File: src/rtl/muldiv_ctrl_if.sv
// ---------------------------------------------------------------------------
// muldiv_ctrl_if
// Bundles the issue, multiplier, divider and result signals of the EX-stage
// multiply/divide controller.
//   Decode side : start, op, src_a, src_b, flush  (to controller)
//                 busy, done, result              (from controller)
//   Multiplier  : a_q, b_q, mul_ce, mul_sign      (from controller)
//                 mul_p                           (to controller)
//   Divider     : a_q, b_q, div_valid, div_sign, div_abort (from controller)
//                 div_ready, div_result           (to controller)
// Modports:
//   master : environment view (decode, multiplier and divider together)
//   slave  : controller view
// ---------------------------------------------------------------------------
interface muldiv_ctrl_if;
  logic        start;
  logic [1:0]  op;
  logic [31:0] src_a;
  logic [31:0] src_b;
  logic        flush;
  logic [31:0] a_q;
  logic [31:0] b_q;
  logic        mul_ce;
  logic        mul_sign;
  logic [63:0] mul_p;
  logic        div_valid;
  logic        div_sign;
  logic        div_abort;
  logic        div_ready;
  logic [63:0] div_result;
  logic        busy;
  logic        done;
  logic [63:0] result;

  modport master (
    output start, op, src_a, src_b, flush, mul_p, div_ready, div_result,
    input  a_q, b_q, mul_ce, mul_sign, div_valid, div_sign, div_abort,
           busy, done, result
  );

  modport slave (
    input  start, op, src_a, src_b, flush, mul_p, div_ready, div_result,
    output a_q, b_q, mul_ce, mul_sign, div_valid, div_sign, div_abort,
           busy, done, result
  );
endinterface

File: src/rtl/muldiv_ctrl.sv
// ---------------------------------------------------------------------------
// muldiv_ctrl
// Sequencing controller for the EX-stage multiply/divide resources. Accepts
// one MULT/MULTU/DIV/DIVU at a time, latches the operands, drives the
// pipelined multiplier clock enable or the divider start/abort handshake,
// stalls EX while in flight and returns {HI,LO} with a one-cycle done pulse.
// Flushes abort an in-flight operation without producing a result.
//
// Parameters:
//   MULT_LAT : CE-enabled clocks the multiplier needs before P is valid (1..15)
// Ports:
//   clk      : clock, all state on rising edge
//   rst      : asynchronous active-high reset
//   bus      : muldiv_ctrl_if.slave (issue, multiplier, divider, result)
//
// Build option:
//   MULDIV_DIV0_BYPASS_EN : when defined, a divide by zero skips the divider
//                           and completes after one cycle with
//                           {dividend, 32'hFFFF_FFFF}.
// ---------------------------------------------------------------------------
module muldiv_ctrl #(
  parameter int unsigned MULT_LAT = 6
) (
  input  logic          clk,
  input  logic          rst,
  muldiv_ctrl_if.slave  bus
);

  localparam int unsigned CNT_W   = 4;
  localparam int unsigned STATE_W = 3;
  localparam int unsigned DATA_W  = 32;
  localparam int unsigned RES_W   = 64;

  localparam logic [CNT_W-1:0] LAT_C = CNT_W'(MULT_LAT);

  localparam logic [STATE_W-1:0] S_IDLE = 3'd0;
  localparam logic [STATE_W-1:0] S_MULT = 3'd1;
  localparam logic [STATE_W-1:0] S_DIV  = 3'd2;
  localparam logic [STATE_W-1:0] S_DONE = 3'd3;
  localparam logic [STATE_W-1:0] S_DIV0 = 3'd4;

  // State and datapath registers
  logic [STATE_W-1:0] r_state;
  logic [CNT_W-1:0]   r_cnt;
  logic [DATA_W-1:0]  r_a_q;
  logic [DATA_W-1:0]  r_b_q;
  logic [RES_W-1:0]   r_result;
  logic               r_sign;
  logic               r_busy;
  logic               r_done;
  logic               r_div_valid;
  logic               r_div_abort;

  // Next-state values
  logic [STATE_W-1:0] w_state_nxt;
  logic [CNT_W-1:0]   w_cnt_nxt;
  logic [DATA_W-1:0]  w_a_nxt;
  logic [DATA_W-1:0]  w_b_nxt;
  logic [RES_W-1:0]   w_result_nxt;
  logic               w_sign_nxt;
  logic               w_busy_nxt;
  logic               w_div_valid_nxt;
  logic               w_div_abort_nxt;
  logic               w_accept;

  // A new operation may only be taken from IDLE or from the DONE cycle
  assign w_accept = bus.start && !bus.flush &&
                    ((r_state == S_IDLE) || (r_state == S_DONE));

  // Next-state and registered-output decode
  always_comb begin
    w_state_nxt     = r_state;
    w_cnt_nxt       = r_cnt;
    w_a_nxt         = r_a_q;
    w_b_nxt         = r_b_q;
    w_result_nxt    = r_result;
    w_sign_nxt      = r_sign;
    w_div_valid_nxt = 1'b0;
    w_div_abort_nxt = 1'b0;

    case (r_state)
      S_IDLE, S_DONE: begin
        if (r_state == S_DONE) begin
          w_state_nxt = S_IDLE;
        end
        if (w_accept) begin
          w_a_nxt    = bus.src_a;
          w_b_nxt    = bus.src_b;
          w_sign_nxt = ~bus.op[0];
          w_cnt_nxt  = '0;
          if (!bus.op[1]) begin
            w_state_nxt = S_MULT;
          end else begin
`ifdef MULDIV_DIV0_BYPASS_EN
            if (bus.src_b == '0) begin
              w_state_nxt = S_DIV0;
            end else begin
              w_state_nxt     = S_DIV;
              w_div_valid_nxt = 1'b1;
            end
`else
            w_state_nxt     = S_DIV;
            w_div_valid_nxt = 1'b1;
`endif
          end
        end
      end

      S_MULT: begin
        if (bus.flush) begin
          w_state_nxt = S_IDLE;
        end else if (r_cnt == LAT_C) begin
          w_result_nxt = bus.mul_p;
          w_state_nxt  = S_DONE;
        end else begin
          w_cnt_nxt = r_cnt + CNT_W'(1);
        end
      end

      S_DIV: begin
        // cnt==0 marks the launch cycle; ready is only trusted afterwards
        if (bus.flush) begin
          w_state_nxt     = S_IDLE;
          w_div_abort_nxt = 1'b1;
        end else if (r_cnt == '0) begin
          w_cnt_nxt = CNT_W'(1);
        end else if (bus.div_ready) begin
          w_result_nxt = bus.div_result;
          w_state_nxt  = S_DONE;
        end
      end

      S_DIV0: begin
        if (bus.flush) begin
          w_state_nxt = S_IDLE;
        end else begin
          w_result_nxt = {r_a_q, 32'hFFFF_FFFF};
          w_state_nxt  = S_DONE;
        end
      end

      default: begin
        w_state_nxt = S_IDLE;
      end
    endcase

    w_busy_nxt = (w_state_nxt == S_MULT) || (w_state_nxt == S_DIV) ||
                 (w_state_nxt == S_DIV0);
  end

  // State register
  always_ff @(posedge clk or posedge rst) begin
    if (rst) begin
      r_state     <= S_IDLE;
      r_cnt       <= '0;
      r_a_q       <= '0;
      r_b_q       <= '0;
      r_result    <= '0;
      r_sign      <= 1'b0;
      r_busy      <= 1'b0;
      r_done      <= 1'b0;
      r_div_valid <= 1'b0;
      r_div_abort <= 1'b0;
    end else begin
      r_state     <= w_state_nxt;
      r_cnt       <= w_cnt_nxt;
      r_a_q       <= w_a_nxt;
      r_b_q       <= w_b_nxt;
      r_result    <= w_result_nxt;
      r_sign      <= w_sign_nxt;
      r_busy      <= w_busy_nxt;
      r_done      <= (w_state_nxt == S_DONE);
      r_div_valid <= w_div_valid_nxt;
      r_div_abort <= w_div_abort_nxt;
    end
  end

  // Multiplier enable drops in the same cycle a flush arrives
  assign bus.mul_ce    = (r_state == S_MULT) && (r_cnt < LAT_C) && !bus.flush;

  assign bus.a_q       = r_a_q;
  assign bus.b_q       = r_b_q;
  assign bus.mul_sign  = r_sign;
  assign bus.div_sign  = r_sign;
  assign bus.div_valid = r_div_valid;
  assign bus.div_abort = r_div_abort;
  assign bus.busy      = r_busy;
  assign bus.done      = r_done;
  assign bus.result    = r_result;

endmodule

File: src/flat_wrapper.sv
// flat-port wrapper written by rule: the top's interface ports become plain ports
module muldiv_ctrl_flat 
#(
  parameter int unsigned MULT_LAT = 6
)
  (clk, rst, bus_start, bus_op, bus_src_a, bus_src_b, bus_flush, bus_mul_p, bus_div_ready, bus_div_result, bus_a_q, bus_b_q, bus_mul_ce, bus_mul_sign, bus_div_valid, bus_div_sign, bus_div_abort, bus_busy, bus_done, bus_result);
  muldiv_ctrl_if bus_i ();
  input  logic clk;
  input  logic rst;
  input wire logic [$bits(bus_i.start)-1:0] bus_start;
  input wire logic [$bits(bus_i.op)-1:0] bus_op;
  input wire logic [$bits(bus_i.src_a)-1:0] bus_src_a;
  input wire logic [$bits(bus_i.src_b)-1:0] bus_src_b;
  input wire logic [$bits(bus_i.flush)-1:0] bus_flush;
  input wire logic [$bits(bus_i.mul_p)-1:0] bus_mul_p;
  input wire logic [$bits(bus_i.div_ready)-1:0] bus_div_ready;
  input wire logic [$bits(bus_i.div_result)-1:0] bus_div_result;
  output wire logic [$bits(bus_i.a_q)-1:0] bus_a_q;
  output wire logic [$bits(bus_i.b_q)-1:0] bus_b_q;
  output wire logic [$bits(bus_i.mul_ce)-1:0] bus_mul_ce;
  output wire logic [$bits(bus_i.mul_sign)-1:0] bus_mul_sign;
  output wire logic [$bits(bus_i.div_valid)-1:0] bus_div_valid;
  output wire logic [$bits(bus_i.div_sign)-1:0] bus_div_sign;
  output wire logic [$bits(bus_i.div_abort)-1:0] bus_div_abort;
  output wire logic [$bits(bus_i.busy)-1:0] bus_busy;
  output wire logic [$bits(bus_i.done)-1:0] bus_done;
  output wire logic [$bits(bus_i.result)-1:0] bus_result;
  assign bus_i.start = bus_start;
  assign bus_i.op = bus_op;
  assign bus_i.src_a = bus_src_a;
  assign bus_i.src_b = bus_src_b;
  assign bus_i.flush = bus_flush;
  assign bus_i.mul_p = bus_mul_p;
  assign bus_i.div_ready = bus_div_ready;
  assign bus_i.div_result = bus_div_result;
  assign bus_a_q = bus_i.a_q;
  assign bus_b_q = bus_i.b_q;
  assign bus_mul_ce = bus_i.mul_ce;
  assign bus_mul_sign = bus_i.mul_sign;
  assign bus_div_valid = bus_i.div_valid;
  assign bus_div_sign = bus_i.div_sign;
  assign bus_div_abort = bus_i.div_abort;
  assign bus_busy = bus_i.busy;
  assign bus_done = bus_i.done;
  assign bus_result = bus_i.result;
  muldiv_ctrl #(.MULT_LAT(MULT_LAT)) u_core (.clk(clk), .rst(rst), .bus(bus_i));
endmodule
File: config.mk
export PLATFORM = asap7
export DESIGN_NAME = muldiv_ctrl_flat
export DESIGN_NICKNAME = d
export VERILOG_FILES = /design/src/rtl/muldiv_ctrl_if.sv /design/src/rtl/muldiv_ctrl.sv /design/src/flat_wrapper.sv
export SDC_FILE = /design/constraint.sdc
export NUM_CORES = 1
export LEC_CHECK = 0
export BUFFER_PORTS_ARGS = -buffer_cell BUFx2_ASAP7_75t_R
export CAP_MARGIN = 20
export CORE_ASPECT_RATIO = 1.1
export CORE_MARGIN = 1
export CORE_UTILIZATION = 54
export CORNER = BC
export DETAILED_ROUTE_END_ITERATION = 8
export PLACE_DENSITY = 0.84
export SYNTH_ARGS = -nofsm -noshare
export SYNTH_HDL_FRONTEND = slang
export SYNTH_SLANG_ARGS = --single-unit
File: constraint.sdc
# times in ps, capacitances in fF
create_clock -name clk -period 480 [get_ports clk]
set_input_delay 48 -clock clk [delete_from_list [all_inputs] [get_ports clk]]
set_output_delay 48 -clock clk [all_outputs]
set_load 2 [all_outputs]
Yosys cells after proc, flatten, opt, wreduce, memory -nomap -nowiden --
Cells that the tools add are included.
Operators by class: bitwise gates (word level) 1, reductions and logical operators 16, equality and inequality tests 18, multiplexer cells 28, magnitude comparators 1, add/subtract/negate cells 1
Operators with widths (number):
- two-way mux 64 bit | 6
- case mux 64 bit (3 select lines) | 1
- two-way mux 3 bit | 7
- two-way mux 4 bit | 5
- == test 3 x 2 -> 1 bit, second input constant | 4
- != test 2 bit, second input constant | 6
- case mux 3 bit (4 select lines) | 1
- case mux 4 bit (3 select lines) | 1
- AND reduction 7 bit | 1
- == test 3 x 1 -> 1 bit, second input constant | 2
- == test 3 bit, second input constant | 2
- != test 2 x 1 -> 1 bit, second input constant | 3
- AND reduction 6 bit | 1
- nonzero test 3 bit | 2
- two-way mux 1 bit | 5
- adder 4 x 1 -> 4 bit, second input constant | 1
- == test 4 x 3 -> 1 bit, second input constant | 1
- logical AND 1 bit | 4
- logical NOT 4 bit | 1
- < comparator 4 x 3 -> 1 bit, second input constant | 1
- two-way mux 2 bit | 2
- logical NOT 3 bit | 1
- logical OR 1 bit | 3
- AND reduction 2 bit | 1
- 3 further kinds | 3
Storage, ports and cells: bits in registers 140, input bits 199, output and inout bits 135, logic and storage cells 75

Depth between registers and ports, before layout --
Gate-level depths: netlist of the first run.
depth after elaboration 8, mapped depth 8, gate-level depth less buffers 5

Worst setup path after synthesis of the first run --
Ideal clock, no wire load.
kind register to register, start point reg u_core.r_state[1], end point reg u_core.r_result[0] (netlist: u_core.bus.result[0]), path buffers 2, setup slack 257.4 ps, stages on the path, launching flop included 8, library setup time 14.7 ps, data arrival time 208.0 ps, required time 465.3 ps, cell sequence DFFASRHQNx1 XOR2x2 OR3x1 OA211x2 NOR2x1 BUFx3 BUFx3 OA21x2
On the way: longest elaborated chain between the ends 3, elaborated cells on any way between the ends 12, those cells by class eq/ne (9); mux (1); reduce/logical (2)
RTL lines:
- start, declared | RTL line muldiv_ctrl.sv:43 | logic [STATE_W-1:0] r_state;
- start signal, assigned | RTL line muldiv_ctrl.sv:165 | r_state <= w_state_nxt;
- == test 3 x 1 -> 1 bit, or another cell as far along | RTL line muldiv_ctrl.sv:81 | case (r_state)
- != test 2 x 1 -> 1 bit (no source line), or another cell as far along
- AND reduction 7 bit (no source line)
- end signal, assigned | RTL line muldiv_ctrl.sv:169 | r_result <= w_result_nxt;
- end, declared | RTL line muldiv_ctrl.sv:47 | logic [RES_W-1:0] r_result;
Several ways; a longest one is shown, not always the timed one. A chain may end at the register's enable or synchronous reset.

Final worst setup path of the first run --
start point reg u_core.r_state[1], end point reg u_core.r_result[37] (netlist: u_core.bus.result[37])
The elaborated chain is that of the path after synthesis.

==> qor.csv, run 1 <==
metric,value,unit
synthesized area per cell,0.136,um2
total wire length,2.72,mm
Synth-to-Final Area Change,38.2,%
Synth warnings,1,
Hold Crit Class,in -> reg,
Pre-antenna DRT Iters,4,
vias,8920,
sequential power share,0.373,
Final Setup Violations,0,
Chip Height,16.6,um
Setup crit start,u_core.r_state[1],
nets,1475,
area share of the largest cell type after synthesis,0.503,
Port Buffers,333,
H-Tree Level Count,4,
Psw,0.690,mW
Reg2Reg Launch Point,u_core.r_state[1],
core area,189,um2
outcome,"finished, final reports clean",
Clock Latency Late Sink,62,ps
I/O pins,334,
"CTS clk-pin slew, worst paths",12,ps
clock tree buffer depth,2,
number of core rows,53,
CTS root buffer,BUFx4,
clock share of power,0.217,
VDD IR max,3770,uV
pwr dens,14300,nW/um2
Leakage Power,74.2,nW
share of cells above drive strength 1,0.503,
unrepaired setup endpoints after global routing,false,
switch share,0.334,
"Req. time, crit path",527,ps
Final ANT Viol Nets,0,
Critical Path AT,407,ps
largest net degree at the start of global routing,72,
max-cap viol count,0,
most frequent cells in the layout,"BUFx2 (400), INVx1 (145), DFFASRHQNx1 (139), TIEHIx1 (139), OA21x2 (133)",
Final WS setup,119,ps
post-synthesis cell type count,25,
hpwl dp,1.95,mm
reg-to-reg setup timing slack,119,ps
crit-path max FO,66,
vias in the first global route,8469,
CP startpoint kind,flop,
FMAX,2770,MHz
# diodes,0,
GR Util All Layers,0.131,
post-place setup slack,136,ps
Post-CTS Setup Repair Bufs,0,
hold_buf cts,64,
internal power,1.37,mW
cell count after synthesis,772,
Yosys reg bits,139,
wire per inst,1.95,um
top post-synthesis cells by area,"DFFASRHQNx1 (50%), OA21x2 (13%), OR4x1 (6.7%)",
final-layout fill cell count,948,
die area,254,um2
share of the yosys chip area belonging to registers,0.503,
Num CTS Buffers,17,
critical path class,reg -> reg,
CTS Sinks,139,
minimum clock period,361,ps
cell type with the highest aggregate area in the netlist,DFFASRHQNx1,
count of final hold-check violations,0,
"most common cell after layout, fill and taps aside",BUFx2,
Setup TNS,0,ps
fin. max-slew vios,0,
clock skew,4.14,ps
GR Overflow Total,0,
vias per std cell,6.39,
gpl congestion,0.583,
Initial Util,0.553,
HP Start,bus_op[1],
combinational share of power,0.410,
Worst slew margin,0.301,
Least-Margin Pin Slew,224,ps
Syn Std Cell Area,105,um2
number of remaining DRC errors,0,
chip width,15.3,um
Initial DRC Count,279,
period utilization,0.752,
CTS resizes,0,
CTS tree,done,
crit end category,flop,
first-pass GRT wire length,4.24,mm
## cells by family (layout without fill, tap and decap cells)
kind of cell	count (synthesis)	after routing	synth area share
other	1	139	0.000417
AND/OR/NAND/NOR	285	285	0.249
buffers and inverters	206	585	0.108
AO/OA/AOI/OAI	139	139	0.137
XOR/XNOR	1	1	0.00153
flip-flops	139	139	0.503
adder cells (fa/ha/maj)	1	1	0.00125
## synthesized netlist by cell type (all sizes together)
cell type,n
OR3,2
OR2,1
AOI211,1
AND5,1
AND3,67
TIEHI,1
OAI21,2
OA21,133
NAND2,70
BUF,60
INV,146
DFFASRHQN,139
AO21,1
OR4,69
AND4,2
OA211,1
OAI22,1
OR5,3
AND2,68
NOR2,2
XOR2,1
MAJ,1
## registers in the layout, summed over array words and instances, names as in the netlist
register              count
u_core.bus.a_q           32
u_core.bus.div_abort      1
u_core.bus.done           1
u_core.bus.result        64
u_core.bus.div_valid      1
u_core.bus.div_sign       1
u_core.bus.b_q           32
u_core.bus.busy           1
u_core.r_state            2
u_core.r_cnt              4
## area by class of cell
class	count	area [um2]	area share
Clock inverter	10	1.37	0.00947
Timing Repair Buffer	407	30.1	0.208
Multi-Input combinational cell	426	40.8	0.282
Tie cell	139	6.08	0.0420
Inverter	146	6.42	0.0443
Sequential cell	139	52.7	0.364
Tap cell	106	3.09	0.0213
Clock buffer	22	4.21	0.0291
## layer usage
layer / wire [um] / vias up / GRT usage
M7: 0 / - / 0
M6: 0 / 0 / 0
M2: 801 / 4506 / 0.271
M5: 251 / 0 / 0.0752
M3: 1280 / 813 / 0.251
M4: 382 / 246 / 0.0521
M1: - / 3355 / -
## critical path, cell delays in order (launching register included)
cell         delay, ps
DFFASRHQNx1         58
INVx1               73
NAND2x2            107
AND2x2              35
OR4x1               15
OA21x2              16
## power groups by stage
stage,clock network (mW),logic (mW),registers [mW]
after floorplan,0,0.574,0.769
after CTS,0.451,0.848,0.770
after global placement,0,0.823,0.776
final,0.447,0.848,0.770
after global routing,0.466,0.884,0.778
after detailed placement,0,0.832,0.778
## per-stage QoR
step                power [mW]  hold slack, ps  cells   util  area, um2
floorplan                 1.34            46.9    910      -        111
global placement          1.60            47.7   1297  0.709        134
detailed placement        1.61            47.8   1298  0.710        134
CTS                       2.07           0.852   1394  0.764        145
global route              2.13            1.27   1395  0.765        145
finish                    2.07            4.60   1395  0.765        145
## worst paths after layout
path	to	cells after the start
max	u_core.bus.result[37]	5
min	u_core.bus.div_valid	2
max reg2reg	u_core.bus.result[37]	5
min reg2reg	u_core.bus.a_q[28]	2
max in group asynchronous	u_core.bus.b_q[0]	5
min in group asynchronous	u_core.bus.result[39]	3
Note: power is estimated with default switching activity, not from simulation.
==> run 2, diff against run 1 <==
--- a/config.mk
+++ b/config.mk
@@ -9,10 +9,10 @@
 export CAP_MARGIN = 20
 export CORE_ASPECT_RATIO = 1.1
 export CORE_MARGIN = 1
-export CORE_UTILIZATION = 54
+export CORE_UTILIZATION = 50
 export CORNER = BC
 export DETAILED_ROUTE_END_ITERATION = 8
-export PLACE_DENSITY = 0.84
+export PLACE_DENSITY = 0.79
 export SYNTH_ARGS = -nofsm -noshare
 export SYNTH_HDL_FRONTEND = slang
 export SYNTH_SLANG_ARGS = --single-unit
==> constraint.sdc (replaced) <==
# times in ps, capacitances in fF
create_clock -name clk -period 359 [get_ports clk]
set_input_delay 35.9 -clock clk [delete_from_list [all_inputs] [get_ports clk]]
set_output_delay 35.9 -clock clk [all_outputs]
set_load 2 [all_outputs]
==> run 2 against run 1 <==
  * First-iteration DRC count up 6.8%
  * Highest routed layer unchanged
  * Cell area increased by 5.1%
  * Power rose by 35%
==> qor.csv, run 2 (synthesized netlist as in run 1, its figures left out) <==
metric,value,unit
I/O pins,334,
critical path class,reg -> reg,
slowest CP cell,DFFASRHQNx1,
gpl congestion,0.551,
Final ANT Viol Nets,0,
fin area,152,um2
hpwl dp,2.00,mm
Bufs and invs on worst path,1,
pwr dens,18400,nW/um2
hold_buf cts,136,
clock tree buffer depth,2,
Port Buffers,333,
"CTS clk-pin slew, worst paths",14,ps
Initial DRC Count,298,
"Req. time, crit path",415,ps
total wire length,2.88,mm
Leakage Power,78.5,nW
max FFs per register,64,
Least-Margin Pin Slew,231,ps
Worst slew margin,0.279,
Worst Reg-to-Reg Cells,6,
chip width,15.8,um
Pre-antenna DRT Iters,4,
number of remaining DRC errors,0,
crit end category,flop,
Final Setup Violations,0,
Chip Height,17.2,um
CTS tree,done,
Synth-to-Final Area Change,45.2,%
reg-to-reg setup timing slack,40,ps
vias per std cell,6.37,
CTS Sinks,139,
GR Overflow Total,0,
outcome,"finished, final reports clean",
nets,1552,
# diodes,0,
count of final hold-check violations,0,
M4 Wirelength,356,um
Initial Util,0.512,
clock skew,5.79,ps
die area,272,um2
FMAX,3140,MHz
hold worst-path end,u_core.bus.div_sign,
GR Util All Layers,0.128,
Hold Crit Class,in -> reg,
Num CTS Buffers,17,
Setup TNS,0,ps
Clock Latency Late Sink,63,ps
vias,9398,
final-layout fill cell count,1034,
largest net degree at the start of global routing,131,
Post-CTS Setup Repair Bufs,0,
end-of-flow core utilization,0.744,
Setup crit start,u_core.r_cnt[0],
crit-path max FO,65,
core area,204,um2
vias in the first global route,8989,
WHS Path Cells,4,
crit-path leading delay family,simple AND/OR/NAND/NOR gates,
area of the multi-input gates,40.8,um2
Reg2Reg Launch Point,u_core.r_cnt[0],
crit path cell chain,AND4x1 -> OR5x1 -> OA211x2 -> BUFx3 -> OR4x1 -> OA21x2,
HP Start,bus_op[0],
max-cap viol count,0,
WL M2,903,um
Worst R2R End,u_core.bus.result[52],
fin. max-slew vios,0,
number of core rows,55,
CTS root buffer,BUFx4,
minimum clock period,319,ps
wire per inst,1.95,um
CTS resizes,0,
H-Tree Level Count,4,
VDD IR max,6620,uV
share of cells above drive strength 1,0.531,
"most common cell after layout, fill and taps aside",BUFx2,
CP startpoint kind,flop,
Reg area,52.7,um2
most frequent cells in the layout,"BUFx2 (469), INVx1 (145), DFFASRHQNx1 (139), TIEHIx1 (139), OA21x2 (133)",
first-pass GRT wire length,4.49,mm
unrepaired setup endpoints after global routing,false,
period utilization,0.888,
M3 wire len,1.40,mm
"Largest stage delay, worst path",62,ps
Critical Path AT,375,ps
Area after DPL,135,um2
-- run 2: cell types whose count changed in the layout (fill, tap and decap cells not counted) --
cell          delta
BUFx2           +69
INVx3            -3
CKINVDCx8        +3
BUFx3            +1
CKINVDCx5p33     +1
BUFx6f           +5
CKINVDCx6p67     +2
BUFx12           -2
INVx4            +1
-- run 2: per-stage QoR --
stage | instances | power [mW] | worst slack (ps) | hold slack (ps)
floorplan | 910 | 1.79 | 63.6 | 35.8
global placement | 1307 | 2.15 | 87.3 | 47.5
detailed placement | 1308 | 2.16 | 87.5 | 47.9
CTS | 1476 | 2.80 | 83.2 | 1.31
global route | 1476 | 2.88 | 54.8 | 1.55
finish | 1476 | 2.80 | 40.3 | 3.69
-- run 2: worst max path at each step --
stage                            end  slack (ps)  cells past startpoint
2_1_floorplan      u_core.bus.a_q[0]          64                      1
3_3_place_gp   u_core.bus.result[34]          87                      7
3_5_place_dp   u_core.bus.result[34]          87                      7
4_1_cts        u_core.bus.result[27]          83                      7
5_1_grt        u_core.bus.result[51]          55                      6
6_report       u_core.bus.result[52]          40                      6
-- run 2: layout make-up --
type / instances / share of cell area
Clock buffer: 18 / 0.0237
Clock inverter: 14 / 0.0212
Inverter: 146 / 0.0422
Multi-Input combinational cell: 426 / 0.268
Sequential cell: 139 / 0.346
Tap cell: 110 / 0.0211
Tie cell: 139 / 0.0400
Timing Repair Buffer: 484 / 0.237
-- run 2: worst min-delay path: stages --
cell,delay (ps)
BUFx2,10
BUFx2,12
INVx1,4
OA21x2,16
-- run 2: layer usage --
layer  GRT usage  vias up  part of all wire
M7             0        -                 0
M6             0        0                 0
M5        0.0581        0             0.075
M4        0.0525      217              0.12
M3         0.253      785              0.49
M2         0.268     4887              0.31
M1             -     3509                 -
-- run 2: where the power goes --
part / switching, mW / internal, mW / leakage (nW)
Combinational: 0.557 / 0.600 / 56.9
Sequential: 0.122 / 0.907 / 16.8
Clock: 0.294 / 0.318 / 4.83
